--- config.mk ---
export PLATFORM = asap7
export DESIGN_NAME = divisor_freq_multi
export DESIGN_NICKNAME = d
export VERILOG_FILES = /design/src/rtl/divisor_freq_multi.sv
export SDC_FILE = /design/constraint.sdc
export NUM_CORES = 1
export LEC_CHECK = 0
export BUFFER_PORTS_ARGS = -buffer_cell BUFx2_ASAP7_75t_R
export CORE_MARGIN = 2
export CORE_UTILIZATION = 40
export CORNER = BC
export DETAILED_ROUTE_END_ITERATION = 8
export GPL_ROUTABILITY_DRIVEN = 0
export GPL_TIMING_DRIVEN = 0
export PLACE_DENSITY = 0.61
export SLEW_MARGIN = 10
export SYNTH_ARGS = -nofsm -noshare
export SYNTH_HDL_FRONTEND = slang
export SYNTH_SLANG_ARGS = --single-unit
export TNS_END_PERCENT = 30
--- constraint.sdc ---
# times in ps, capacitances in fF
create_clock -name CLK_50 -period 456 [get_ports CLK_50]
set_input_delay 91.2 -clock CLK_50 [delete_from_list [all_inputs] [get_ports CLK_50]]
set_output_delay 91.2 -clock CLK_50 [all_outputs]
set_load 5 [all_outputs]
--- src/rtl/divisor_freq_multi.sv ---
// divisor_freq_multi: multi-channel programmable tick / square-wave generator on CLK_50
//
// Each channel counts enabled CLK_50 edges modulo its divisor D and wraps every D
// edges. On a wrap it emits a one-cycle TICK. In square mode it also toggles SQW,
// which gives a 50 % duty wave of period 2*D. Every output is registered.
//
// Ports:
//   CLK_50   system clock; all logic runs on its rising edge
//   RST      synchronous active-high reset; loads DEFAULT_DIV and pulse mode into every channel
//   EN       per-channel run enable; while low the count and SQW hold
//   WR_EN    configuration write strobe
//   WR_CH    channel addressed by the write; values >= CHANNELS are ignored
//   WR_DIV   new divisor D (0 halts the channel)
//   WR_MODE  new mode: 0 = pulse, 1 = square
//   TICK     per-channel one-cycle pulse on counter wrap
//   SQW      per-channel square wave (stays 0 in pulse mode)
module divisor_freq_multi #(
    parameter int CHANNELS    = 4,
    parameter int WIDTH       = 26,
    parameter int DEFAULT_DIV = 50000000
) (
    input  logic                        CLK_50,
    input  logic                        RST,
    input  logic [CHANNELS-1:0]         EN,
    input  logic                        WR_EN,
    input  logic [$clog2(CHANNELS)-1:0] WR_CH,
    input  logic [WIDTH-1:0]            WR_DIV,
    input  logic                        WR_MODE,
    output logic [CHANNELS-1:0]         TICK,
    output logic [CHANNELS-1:0]         SQW
);
    localparam int CW = $clog2(CHANNELS);

    for (genvar i = 0; i < CHANNELS; i++) begin : g_ch
        logic [WIDTH-1:0] div_q, cnt_q;
        logic             mode_q, tick_q, sqw_q;
        logic             wr_hit, run, wrap;
        // An out-of-range WR_CH never matches any channel, so that write changes nothing.
        // A divisor of 0 never runs, which keeps the channel halted with CNT at 0.
        always_comb begin
            wr_hit = WR_EN && (WR_CH == CW'(i));
            run    = EN[i] && (div_q != '0);
            wrap   = cnt_q == div_q - WIDTH'(1);
        end
        // A write beats counting on the same edge, so a wrap on that edge is lost on purpose.
        always_ff @(posedge CLK_50) begin
            if (RST) begin
                div_q  <= WIDTH'(DEFAULT_DIV);
                mode_q <= 1'b0;
                cnt_q  <= '0;
                tick_q <= 1'b0;
                sqw_q  <= 1'b0;
            end else if (wr_hit) begin
                div_q  <= WR_DIV;
                mode_q <= WR_MODE;
                cnt_q  <= '0;
                tick_q <= 1'b0;
                sqw_q  <= 1'b0;
            end else begin
                tick_q <= run && wrap;
                if (run) begin
                    cnt_q <= wrap ? '0 : cnt_q + WIDTH'(1);
                    if (wrap && mode_q)
                        sqw_q <= ~sqw_q;
                end
            end
        end
        assign TICK[i] = tick_q;
        assign SQW[i]  = sqw_q;
    end
endmodule

# Word-level counts from Yosys, hierarchy flattened

Index checks and enable logic that the tools add are counted.

Order comparisons: 0
Muxes and demuxes: 4
Bitwise gates (word level): 4
Add/subtract/negate cells: 8
Equal/unequal tests: 7
Multiply operators: 0
Shifts and indexed selects: 0
Reduce and logical (&&, ||, !) cells: 29
Div/mod/pow operators: 0

Operators by type and width:

| operator                                            | number |
|---|---|
| adder 26 x 1 -> 26 bit, second input constant       | 4 |
| equality test 26 bit                                | 4 |
| two-way mux 26 bit                                  | 4 |
| nonzero test 26 bit                                 | 4 |
| subtractor 26 x 1 -> 26 bit, second input constant  | 4 |
| logical AND 1 bit                                   | 16 |
| AND reduction 2 bit                                 | 4 |
| OR reduction 2 bit                                  | 4 |
| equality test 2 bit, second input constant          | 2 |
| inverter 1 bit                                      | 4 |
| equality test 2 x 1 -> 1 bit, second input constant | 1 |
| logical NOT 2 bit                                   | 1 |

RAM bits: 0
Input port bits: 36
ROM bits: 0
Memories kept: 0
Word-level logic and storage cells: 72
Bits in latches: 0
Output and inout bits: 8
Register bits after elaboration: 220

# Depth between registers and ports, before layout

Gate-level depths: netlist of run 1.

Depth after elaboration: 4
Depth in mapped cells: 11

# Least setup slack after synthesis of run 1

OpenSTA, ideal clock, no wires.

Kind: flip-flop to flip-flop
From: register g_ch[2].cnt_q[5]
To: register g_ch[2].cnt_q[25]
Stages on the path, launching flop included: 10
Arrival time: 317.0 ps
Data required time: 441.1 ps
Setup time: 14.9 ps
Path slack: 124.1 ps
Path through: DFFHQNx1 > OR5x1 > OR4x1 > OR4x1 > OR5x1 > BUFx3 > OR5x1 > OR4x1 > XOR2x2 > AND2x4

Cells in the longest elaborated chain, start to end: 2
Elaborated cells between the ends (all ways): 3
Those cells by class: add/sub: 1; eq/ne: 1; mux: 1

Ends and longest elaborated chain:

| element                                                        | line   | source |
|---|---|---|
| start: declaration                                             | 35     | `logic [WIDTH-1:0] div_q, cnt_q;` |
| start signal: assignment                                       | 62     | `cnt_q <= wrap ? '0 : cnt_q + WIDTH'(1);` |
| adder 26 x 1 -> 26 bit or equality test 26 bit (tied branches) | 62, 43 |  |
| two-way mux 26 bit *                                           | 62     |  |

Every way passes the cells marked *; elsewhere a longest branch is shown, timed or not.
A chain may end at the register's enable or synchronous reset.

# Final worst setup path of run 1

From: register g_ch[0].div_q[0]
To: register g_ch[0].cnt_q[2]

Cells in the longest elaborated chain, start to end: 3
Elaborated cells between the ends (all ways): 5
Those cells by class: add/sub: 1; eq/ne: 1; mux: 1; reduce/logical: 2

Ends and longest elaborated chain:

| element                     | line | source |
|---|---|---|
| start: declaration          | 35   |  |
| start signal: assignment    | 48   | `div_q <= WIDTH'(DEFAULT_DIV);` |
| subtractor 26 x 1 -> 26 bit | 43   | `wrap = cnt_q == div_q - WIDTH'(1);` |
| equality test 26 bit        | 43   |  |
| two-way mux 26 bit          | 62   |  |
| end signal: assignment      | 62   |  |
| end: declaration            | 35   |  |

Parallel ways exist; a longest one is shown, timed or not.

==> results.yml, run 1 <==
place:
  portBuffers: 43
  place_worst_setup_slack_ps: 90.5
  place_area_um2: 198
  post-dp-hpwl_mm: 3.09
clock_network:
  cts.clk_slew.worst_paths_ps: 15
  cts-root-buf: "BUFx8"
  cts_buffer_depth: 3
  numCtsBuffers: 14
  clock_latency_ps: 64
  cts.repair.resized: 0
  cts_tree: "built"
  cts-hold-fix-buffers: 0
  cts.sinks: 220
  cts-htree-levels: 1
  cts_setup_buffers: 0
yosys:
  synth_cell_types: 37
  avgSynthCellArea_um2: 0.132
  syn_area_um2: 190
  ys_ff_latch: 220
  yosysSeqAreaShare_pct: 33.8
  ys_warn_count: 1
  synth_cells: 1442
  synth_fp_nets: 1478
global_routing:
  grt_pass1_vias: 11558
  grt_overflow: 0
  grt_use_total_pct: 6.98
  grt_pass1_wl_mm: 6.16
  grt_max_degree: 24
floorplanning:
  initial_core_util_pct: 40.5
  die_w_um: 25.8
  rows: 80
  die_area_um2: 665
  core-area_um2: 469
  ioPinCount: 44
  die_h_um: 25.8
worst_setup_path:
  cp-end-kind: "flip-flop"
  critPathKind: "reg2reg"
  crit_arrival_ps: 428
  cp.required_ps: 514
  setup.worst_path.start_class: "flip-flop"
  cp_max_fo: 10
power_and_ir_drop:
  peakVddDrop_mv: 4.29
  p_per_area_nw_per_um2: 7740
  p_leak_nw: 138
sta:
  finalWorstSetupSlack_ps: 86.3
  max_freq_mhz: 2710
  min_period_ps: 370
  hold_violations: 0
  slew_violations: 0
  timing.setup.tns_ps: 0
  fin_crit_sh_pct: 81.1
  fin_skew_ps: 5.74
  whs_ps: 48.3
  maxSlewHeadroom_pct: 82.4
  setup_viol: 0
  rsz0062_at_grt: "false"
  worstMarginPinSlew_ps: 56.4
final_layout:
  layout-drive-gt1-share_pct: 37.7
  n_antenna_cell: 0
  syn_to_final_growth_pct: 6.92
  stdcell_area_um2: 203
  fillers: 2308
  fin_nets: 1537
  seqCellArea_um2: 64.2
  multiInputGateArea_um2: 117
route:
  drc_errors: 0
  num_vias: 13039
  drt_iter0_markers: 245
  ant_nets: 0
  wl_m2_mm: 1.75
  firstDrtPassIters: 3
  avgViaCountPerCell: 7.82
  dr_wl_m4_um: 359
  wl_mm: 4.01
  wire_per_inst_um: 2.40
  wl_m3_mm: 1.84
run_status:
  status: "finished, final reports clean"
run:
  maxCapViolCount: 0
hold_path:
  hold_class: "reg2reg"
==> cell families after synthesis <==
family                     Yosys count  share of synthesized area (%)
and+or+nand+nor                    665                           33.1
xor gates and xnor gates           177                           14.9
adders and majority gates            1                         0.0691
DFF                                220                           33.8
buffers and inverters              153                           4.83
AOI/OAI and AO/OA                  226                           13.3
==> metrics by stage <==
stage / utilization, % / power, W / std cells
floorplan: - / 0.000978 / 1442
global placement: 42.2 / 0.00101 / 1645
detailed placement: 42.2 / 0.00102 / 1645
CTS: 43.3 / 0.00158 / 1668
global route: 43.3 / 0.00161 / 1668
finish: 43.3 / 0.00157 / 1668
==> cells in the mapped netlist <==
| library cell | count | area share (%) |
|---|---|---|
| AO31x2 | 3 | 0.37 |
| XNOR2x2 | 99 | 8.4 |
| AO21x1 | 68 | 3.1 |
| AND5x1 | 25 | 1.5 |
| AND5x2 | 2 | 0.31 |
| XOR2x2 | 78 | 6.6 |
| AO211x2 | 2 | 0.25 |
| AOI211x1 | 1 | 0.092 |
| NAND2x1 | 155 | 7.1 |
| AND2x4 | 1 | 0.077 |
| BUFx2 | 76 | 2.9 |
| OAI21x1 | 50 | 3.1 |
| AOI22x1 | 3 | 0.23 |
| NOR2x1 | 16 | 0.74 |
| OR5x1 | 31 | 1.9 |
| AO32x1 | 1 | 0.061 |
| NAND3x1 | 12 | 1.0 |
| OA22x2 | 3 | 0.23 |
| OA221x2 | 1 | 0.12 |
| OR2x2 | 77 | 3.5 |
| AND3x2 | 1 | 0.054 |
| OR3x1 | 60 | 2.8 |
| NOR3x1 | 4 | 0.34 |
| DFFHQNx1 | 220 | 34 |
| NOR2x2 | 1 | 0.077 |
| INVx1 | 71 | 1.6 |
| AO22x1 | 1 | 0.069 |
| AND3x1 | 115 | 5.3 |
| BUFx3 | 6 | 0.28 |
| AOI221x1 | 1 | 0.11 |
| OA211x2 | 69 | 4.2 |
| OR4x1 | 28 | 1.5 |
| AND2x2 | 71 | 3.3 |
| AND4x1 | 66 | 3.5 |
| MAJx2 | 1 | 0.069 |
| AOI21x1 | 12 | 0.74 |
| OA21x2 | 11 | 0.59 |
==> layout by cell type (no fill, tap or decap), drive strengths merged <==
master  instances
AOI221          1
OA21           11
OR3            60
AO21           68
NAND2         155
OR2            77
AO22            1
AND2           72
NAND3          12
BUF           144
OA22            3
AOI22           3
OA221           1
INV            75
AOI211          1
XOR2           78
MAJ             1
OAI21          50
AO211           2
XNOR2          99
AOI21          12
OR4            28
OR5            31
DFFHQN        220
AND3          116
AO32            1
AND5           27
OA211          69
AND4           66
NOR3            4
AO31            3
NOR2           17
==> sequential cells by signal, indices dropped and copies added, names as in the netlist <==
register / flops
g_ch.cnt_q: 104
g_ch.div_q: 104
g_ch.mode_q: 4
g_ch.sqw_q: 4
g_ch.tick_q: 4
==> final timing paths <==
kind                                  startpoint  cells past startpoint          endpoint  slack (ps)
worst max register to register  g_ch[0].div_q[0]                     11  g_ch[0].cnt_q[2]          86
worst max-delay path            g_ch[0].div_q[0]                     11  g_ch[0].cnt_q[2]          86
worst min-delay path              g_ch[0].mode_q                      2     g_ch[0].sqw_q          48
worst min register to register    g_ch[0].mode_q                      2     g_ch[0].sqw_q          48
==> where the power goes <==
group	internal, W	switching [W]
Combinational	0.000110	0.000105
Clock	0.000311	0.000269
Sequential	0.000751	0.0000262
==> per-layer routing <==
metal / vias up / share of wire, % / GRT usage (%)
M7: - / 0 / 0
M1: 5165 / - / -
M4: 36 / 9.0 / 1.50
M2: 7300 / 44 / 18.4
M3: 538 / 46 / 13.2
M6: 0 / 0 / 0
M5: 0 / 1.4 / 0.791
==> final cells by class <==
cell class | instances | share of cell area [%]
plain buffers | 82 | 2.99
clock buffers | 19 | 2.48
clock inverters | 4 | 0.158
inverters | 71 | 1.53
multi-input cells | 1069 | 57.4
flip-flops and latches | 220 | 31.6
well taps | 160 | 2.30
repair buffers | 43 | 1.54
==> critical path, cell delays in order, from the launching register on <==
cell and delay, ps:
DFFHQNx1 37, BUFx2 23, AND4x1 31, BUFx3 24, AND4x1 25, XNOR2x2 25
OR5x1 31, OR5x1 33, OR5x1 39, AND3x1 34, BUFx2 32, AND2x2 20
No activity file was read; power rests on OpenSTA's default activity.
==> inputs of run 2 (changes only) <==
--- a/config.mk
+++ b/config.mk
@@ -5,6 +5,7 @@
 export SDC_FILE = /design/constraint.sdc
 export NUM_CORES = 1
 export LEC_CHECK = 0
+export ABC_AREA = 1
 export BUFFER_PORTS_ARGS = -buffer_cell BUFx2_ASAP7_75t_R
 export CORE_MARGIN = 2
 export CORE_UTILIZATION = 40
@@ -12,7 +13,7 @@
 export DETAILED_ROUTE_END_ITERATION = 8
 export GPL_ROUTABILITY_DRIVEN = 0
 export GPL_TIMING_DRIVEN = 0
-export PLACE_DENSITY = 0.61
+export PLACE_DENSITY = 0.63
 export SLEW_MARGIN = 10
 export SYNTH_ARGS = -nofsm -noshare
 export SYNTH_HDL_FRONTEND = slang
==> constraint.sdc (replaced) <==
# times in ps, capacitances in fF
create_clock -name CLK_50 -period 324 [get_ports CLK_50]
set_input_delay 64.8 -clock CLK_50 [delete_from_list [all_inputs] [get_ports CLK_50]]
set_output_delay 64.8 -clock CLK_50 [all_outputs]
set_load 5 [all_outputs]
==> run 2 against run 1 <==
Core utilization up 0.53 points. Global-route usage up 0.26 points. First-iteration DRC count down 4.5%. Non-clock buffer count up 16.
==> results.yml, run 2 <==
worst_setup_path:
  critPathLaunch: "g_ch[1].div_q[1]"
  setup.worst_path.start_class: "flip-flop"
  crit_arrival_ps: 373
  critPathKind: "reg2reg"
  r2r-end: "g_ch[1].cnt_q[19]"
  worstRegToRegCells: 15
  cp.required_ps: 384
  r2r_start: "g_ch[1].div_q[1]"
  cp_max_fo: 10
  rrSetupSlack_ps: 10
  cp-end-kind: "flip-flop"
sta:
  hold_violations: 0
  min_period_ps: 314
  worstMarginPinSlew_ps: 92.7
  timing.setup.tns_ps: 0
  maxSlewHeadroom_pct: 71.0
  whs_ps: 18.9
  max_freq_mhz: 3190
  setup_viol: 0
  slew_violations: 0
  fin_crit_sh_pct: 96.8
  fin_skew_ps: 6.46
global_routing:
  grt_pass1_vias: 14130
  grt_pass1_wl_mm: 7.44
  grt_max_degree: 24
  grt_overflow: 0
  grt_use_total_pct: 7.24
final_layout:
  fin_nets: 2037
  layout-drive-gt1-share_pct: 29.9
  n_antenna_cell: 0
  top_regs: "g_ch.cnt_q (104), g_ch.div_q (104)"
  layout_common_cells: "INVx1, NAND2x1, NOR2x1"
  fin_cells: 2185
  syn_to_final_growth_pct: 7.93
  final_common_cell: "INVx1"
  stdcell_area_um2: 249
route:
  wl_mm: 4.83
  wl_m2_mm: 1.92
  firstDrtPassIters: 4
  wl_m3_mm: 2.38
  topRoutingLayerUsed: "M5"
  wire_per_inst_um: 2.21
  drc_errors: 0
  num_vias: 15129
  ant_nets: 0
  dr_wl_m4_um: 416
  drt_iter0_markers: 234
  avgViaCountPerCell: 6.92
yosys:
  synth_top_cells_by_area: "DFFHQNx1, XOR2x2, NAND2x1, NOR2x1, INVx1"
  async_flop_share_pct: 0
  ys_ff_latch: 220
  netlist.area_leader.share_pct: 27.8
  ys_warn_count: 1
  synth_area_leader_cell: "DFFHQNx1"
  synth_common_cells: "INVx1, NAND2x1, NOR2x1"
  synth_fp_nets: 1940
  synth_cell_types: 39
  yosysMostFrequentCell: "INVx1"
  syn_area_um2: 231
  synthFlopType: "DFFHQNx1"
  avgSynthCellArea_um2: 0.121
  yosysSeqAreaShare_pct: 27.8
  synth_cells: 1904
power_and_ir_drop:
  p_per_area_nw_per_um2: 9750
  p_leak_nw: 164
  peakVddDrop_mv: 4.61
hold_path:
  hold_start: "WR_DIV[6]"
  min_to: "g_ch[1].div_q[6]"
  hold_class: "in2reg"
  worstHoldPathCells: 2
place:
  post-dp-hpwl_mm: 3.95
  dp.cells: 2122
  place_area_um2: 239
  portBuffers: 42
clock_network:
  cts.sinks: 220
  cts_buffer_depth: 3
  cts-root-buf: "BUFx8"
  clock_latency_ps: 65
  cts-hold-fix-buffers: 0
  cts-htree-levels: 1
  cts_tree: "built"
  cts.clk_slew.worst_paths_ps: 12
  numCtsBuffers: 14
floorplanning:
  ioPinCount: 44
  rows: 88
  die_h_um: 28.0
  die_w_um: 28.0
  die_area_um2: 785
  initial_core_util_pct: 40.6
  core-area_um2: 568
run_status:
  status: "finished, final reports clean"
run:
  maxCapViolCount: 0
run 2: changes by cell type after synthesis, moves of 58 or more:
| cell | previous run | this run |
|---|---|---|
| OR3x1 | 60 | 2 |
| XOR2x2 | 78 | 144 |
| NAND2x1 | 155 | 245 |
| AO21x1 | 68 | 134 |
| XNOR2x2 | 99 | 41 |
| OA21x2 | 11 | 82 |
| OR2x2 | 77 | 12 |
| INVx1 | 71 | 278 |
| NOR2x1 | 16 | 226 |
run 2: metal layers:
layer	up-vias	global-route usage, %
M7	-	0
M6	0	0
M5	0	1.24
M4	65	1.80
M3	538	14.9
M2	8298	17.0
M1	6228	-
run 2: how the worst max path moves through the flow:
stage / end / slack [ps] / depth (start not counted)
finish: g_ch[1].cnt_q[19] / 10 / 15
detailed placement: g_ch[1].cnt_q[19] / -33 / 13
floorplan: g_ch[1].cnt_q[23] / 11 / 14
CTS: g_ch[2].cnt_q[3] / 0.5 / 15
global placement: g_ch[1].cnt_q[20] / -30 / 13
global route: g_ch[1].cnt_q[19] / -2 / 15
run 2: report_power, final:
group          leakage, nW  switching, W  internal, W
Clock                 5.36      0.000384     0.000460
Combinational          123      0.000259     0.000225
Sequential            34.9     0.0000388      0.00106
run 2: cells by family (layout without fill, tap and decap cells):
| group | Yosys count | count (layout) | synth area share, % |
|---|---|---|---|
| DFF | 220 | 220 | 27.8 |
| buffers and inverters | 341 | 445 | 7.51 |
| and+or+nand+nor | 800 | 801 | 35.8 |
| xor gates and xnor gates | 186 | 186 | 12.9 |
| AOI/OAI and AO/OA | 357 | 357 | 16.0 |
run 2: cell type report:
| type | count | area (um^2) |
|---|---|---|
| Fill cell | 2879 | 319 |
| Multi-Input combinational cell | 1344 | 150 |
| Sequential cell | 220 | 64.3 |
| Inverter | 280 | 12.3 |
| Timing Repair Buffer | 81 | 6.65 |
| Clock buffer | 23 | 5.45 |
| Tap cell | 176 | 5.13 |
| Buffer | 60 | 4.93 |
| Clock inverter | 1 | 0.117 |
run 2: worst max-delay path, stage by stage (launching register included):
cell and delay, ps:
DFFHQNx2 50, NAND2x2 21, NOR2x2 17, NAND2x2 19, NOR2x2 17, NAND2x1 20, NOR2x1 19, NAND2x1 17
AOI21x1 12, NAND2x2 17, NAND2x1 9, NOR2x1 13, NAND3x2 11, NAND2x2 18, BUFx12f 20, NOR2x2 12
run 2: what timing repair did:
| item | CTS | global route |
|---|---|---|
| resized for setup | 4 | 20 |
| setup endpoints to repair | 55 | 67 |
| gates cloned | 0 | 1 |
| setup buffers | 9 | 30 |
| pin swaps | 6 | 12 |
run 2: through the flow:
stage                     power, W  util (%)  worst slack [ps]
final                      0.00243      43.8              10.5
after global routing       0.00249      43.8             -1.66
after CTS                  0.00242      43.2             0.499
after detailed placement   0.00159      42.1             -32.9
after global placement     0.00159      42.1             -29.9
after floorplan            0.00153         -              11.3
==> inputs of run 3 (changes only) <==
--- a/config.mk
+++ b/config.mk
@@ -7,6 +7,7 @@
 export LEC_CHECK = 0
 export ABC_AREA = 1
 export BUFFER_PORTS_ARGS = -buffer_cell BUFx2_ASAP7_75t_R
+export CORE_ASPECT_RATIO = 1.4
 export CORE_MARGIN = 2
 export CORE_UTILIZATION = 40
 export CORNER = BC
==> run 3 against run 2 <==
Final cell count grew 1.2%. Global-route usage grew 0.12 points. Via count down 0.24%. Worst setup slack got worse by 1.3 ps. Clock skew shrank 0.10 ps. Highest routed layer unchanged. Combinational power is essentially flat.
==> results.yml, run 3 (synthesis results as in run 2) <==
worst_setup_path:
  cp.required_ps: 377
  r2r-end: "g_ch[2].cnt_q[16]"
  cp_max_fo: 10
  setup.worst_path.start_class: "flip-flop"
  critPathKind: "reg2reg"
  path_buf_inv: 2
  cp_slowest_stage_delay_ps: 47
  rrSetupSlack_ps: 9
  crit_arrival_ps: 368
  critPathTopFamily: "simple AND/OR/NAND/NOR gates"
  r2r_start: "g_ch[2].div_q[14]"
  cp-end-kind: "flip-flop"
  worstPathCellList: "NAND2x1 -> NOR2x1 -> NAND2x1 -> NOR2x2 -> NAND2x1 -> NOR2x1 -> NOR2x1 -> OAI21x1 -> NAND2x1 -> NOR2x1 -> NAND2x1 -> NOR2x1 -> AO21x1 -> BUFx6f -> BUFx6f -> NOR2x1"
  crit_top_cell: "NOR2x1"
  worstRegToRegCells: 16
  cpMaxStageDelayCell: "DFFHQNx1"
power_and_ir_drop:
  p_per_area_nw_per_um2: 9360
  p_sw_share_pct: 28.7
  peakVddDrop_mv: 4.25
  power.switching_w: 0.000669
  clock_power_share_pct: 32.1
  seqPwrFrac_pct: 47.2
  pwr-share-comb_pct: 20.7
  p_leak_nw: 163
  internal-power_w: 0.00166
final_layout:
  fin_nets: 2034
  layout_common_cells: "INVx1, NAND2x1, NOR2x1"
  n_antenna_cell: 0
  final_common_cell: "INVx1"
  layout-drive-gt1-share_pct: 29.6
  syn_to_final_growth_pct: 7.87
  top_regs: "g_ch.cnt_q (104), g_ch.div_q (104)"
global_routing:
  grt_overflow: 0
  grt_use_total_pct: 7.36
  grt_pass1_wl_mm: 7.42
  grt_pass1_vias: 14055
  grt_max_degree: 26
floorplanning:
  die_w_um: 24.3
  rows: 104
  core-area_um2: 569
  die_area_um2: 788
  initial_core_util_pct: 40.6
  die_h_um: 32.4
  ioPinCount: 44
route:
  drt_iter0_markers: 147
  ant_nets: 0
  num_vias: 15092
  firstDrtPassIters: 4
  drc_errors: 0
  wire_per_inst_um: 2.21
  wl_mm: 4.89
  avgViaCountPerCell: 6.83
run:
  maxCapViolCount: 0
clock_network:
  cts.clk_slew.worst_paths_ps: 17
  cts_tree: "built"
  numCtsBuffers: 13
  cts.sinks: 220
  cts_buffer_depth: 3
  clock_latency_ps: 63
  cts-htree-levels: 1
  cts-root-buf: "BUFx8"
place:
  portBuffers: 42
  post-dp-hpwl_mm: 4.00
  place_worst_setup_slack_ps: -25.0
sta:
  whs_ps: 21.4
  fin_skew_ps: 6.36
  worstMarginPinSlew_ps: 75.9
  maxSlewHeadroom_pct: 76.3
  min_period_ps: 315
  setup_viol: 0
  slew_violations: 0
  hold_violations: 0
  fin_crit_sh_pct: 97.2
  max_freq_mhz: 3180
  finalWorstSetupSlack_ps: 9.12
hold_path:
  min_to: "g_ch[1].div_q[6]"
  hold_class: "in2reg"
  hold_start: "WR_DIV[6]"
  worstHoldPathCells: 2
run_status:
  status: "finished, final reports clean"
[run 3: cell types whose count changed in the layout (fill, tap and decap cells not counted), sizes merged]
cell,delta
NOR2,-1
BUF,-8
INV,+3
[run 3: stage by stage]
| stage | setup TNS, ps | cells | utilization [%] | area, um^2 | total power (W) |
|---|---|---|---|---|---|
| after global placement | -528 | 2154 | 42.2 | 240 | 0.00159 |
| after CTS | 0 | 2185 | 43.3 | 246 | 0.00232 |
| final | 0 | 2211 | 43.8 | 249 | 0.00233 |
| after detailed placement | -628 | 2154 | 42.2 | 240 | 0.00159 |
| after floorplan | 0 | 1904 | - | 231 | 0.00153 |
| after global routing | -0.0580 | 2211 | 43.8 | 249 | 0.00239 |
[run 3: area by class of cell]
class | instances | area, um^2
buffer | 61 | 5.06
fill | 2898 | 320
clock buffer | 16 | 4.27
tap | 208 | 6.07
inverter | 280 | 12.3
clock inverter | 4 | 0.321
timing repair buffer | 79 | 6.53
sequential | 220 | 64.3
multi-input combinational | 1343 | 150
[run 3: per-layer routing]
metal	GRT usage, %	wire length [um]
M7	0	0
M6	0	0
M5	1.47	115
M4	0.925	241
M3	17.7	2740
M2	14.9	1800
[run 3: power by group through the flow]
stage	registers (W)	logic, W	clock network [W]
final	0.00110	0.000483	0.000748
after global placement	0.00114	0.000455	0
after floorplan	0.00113	0.000400	0
after detailed placement	0.00113	0.000457	0
after global routing	0.00110	0.000502	0.000783
after CTS	0.00110	0.000465	0.000756
[run 3: timing repair]
item,4_1_cts,5_1_grt
endpoints found under the setup margin,55,71
cloned,0,0
setup buffers,11,26
resized for setup,9,13
pin swaps,6,11
hold buffers,0,0
[run 3: worst max-delay path by stage]
stage	startpoint	end	slack, ps	cells after the start
final	g_ch[2].div_q[14]	g_ch[2].cnt_q[16]	9	16
after global routing	g_ch[2].div_q[14]	g_ch[2].cnt_q[11]	-0.06	16
after global placement	g_ch[1].div_q[1]	g_ch[1].cnt_q[19]	-23	13
after floorplan	g_ch[1].div_q[1]	g_ch[1].cnt_q[23]	11	14
after detailed placement	g_ch[1].div_q[1]	g_ch[1].cnt_q[19]	-25	13
after CTS	g_ch[1].div_q[1]	g_ch[1].cnt_q[19]	0.2	15
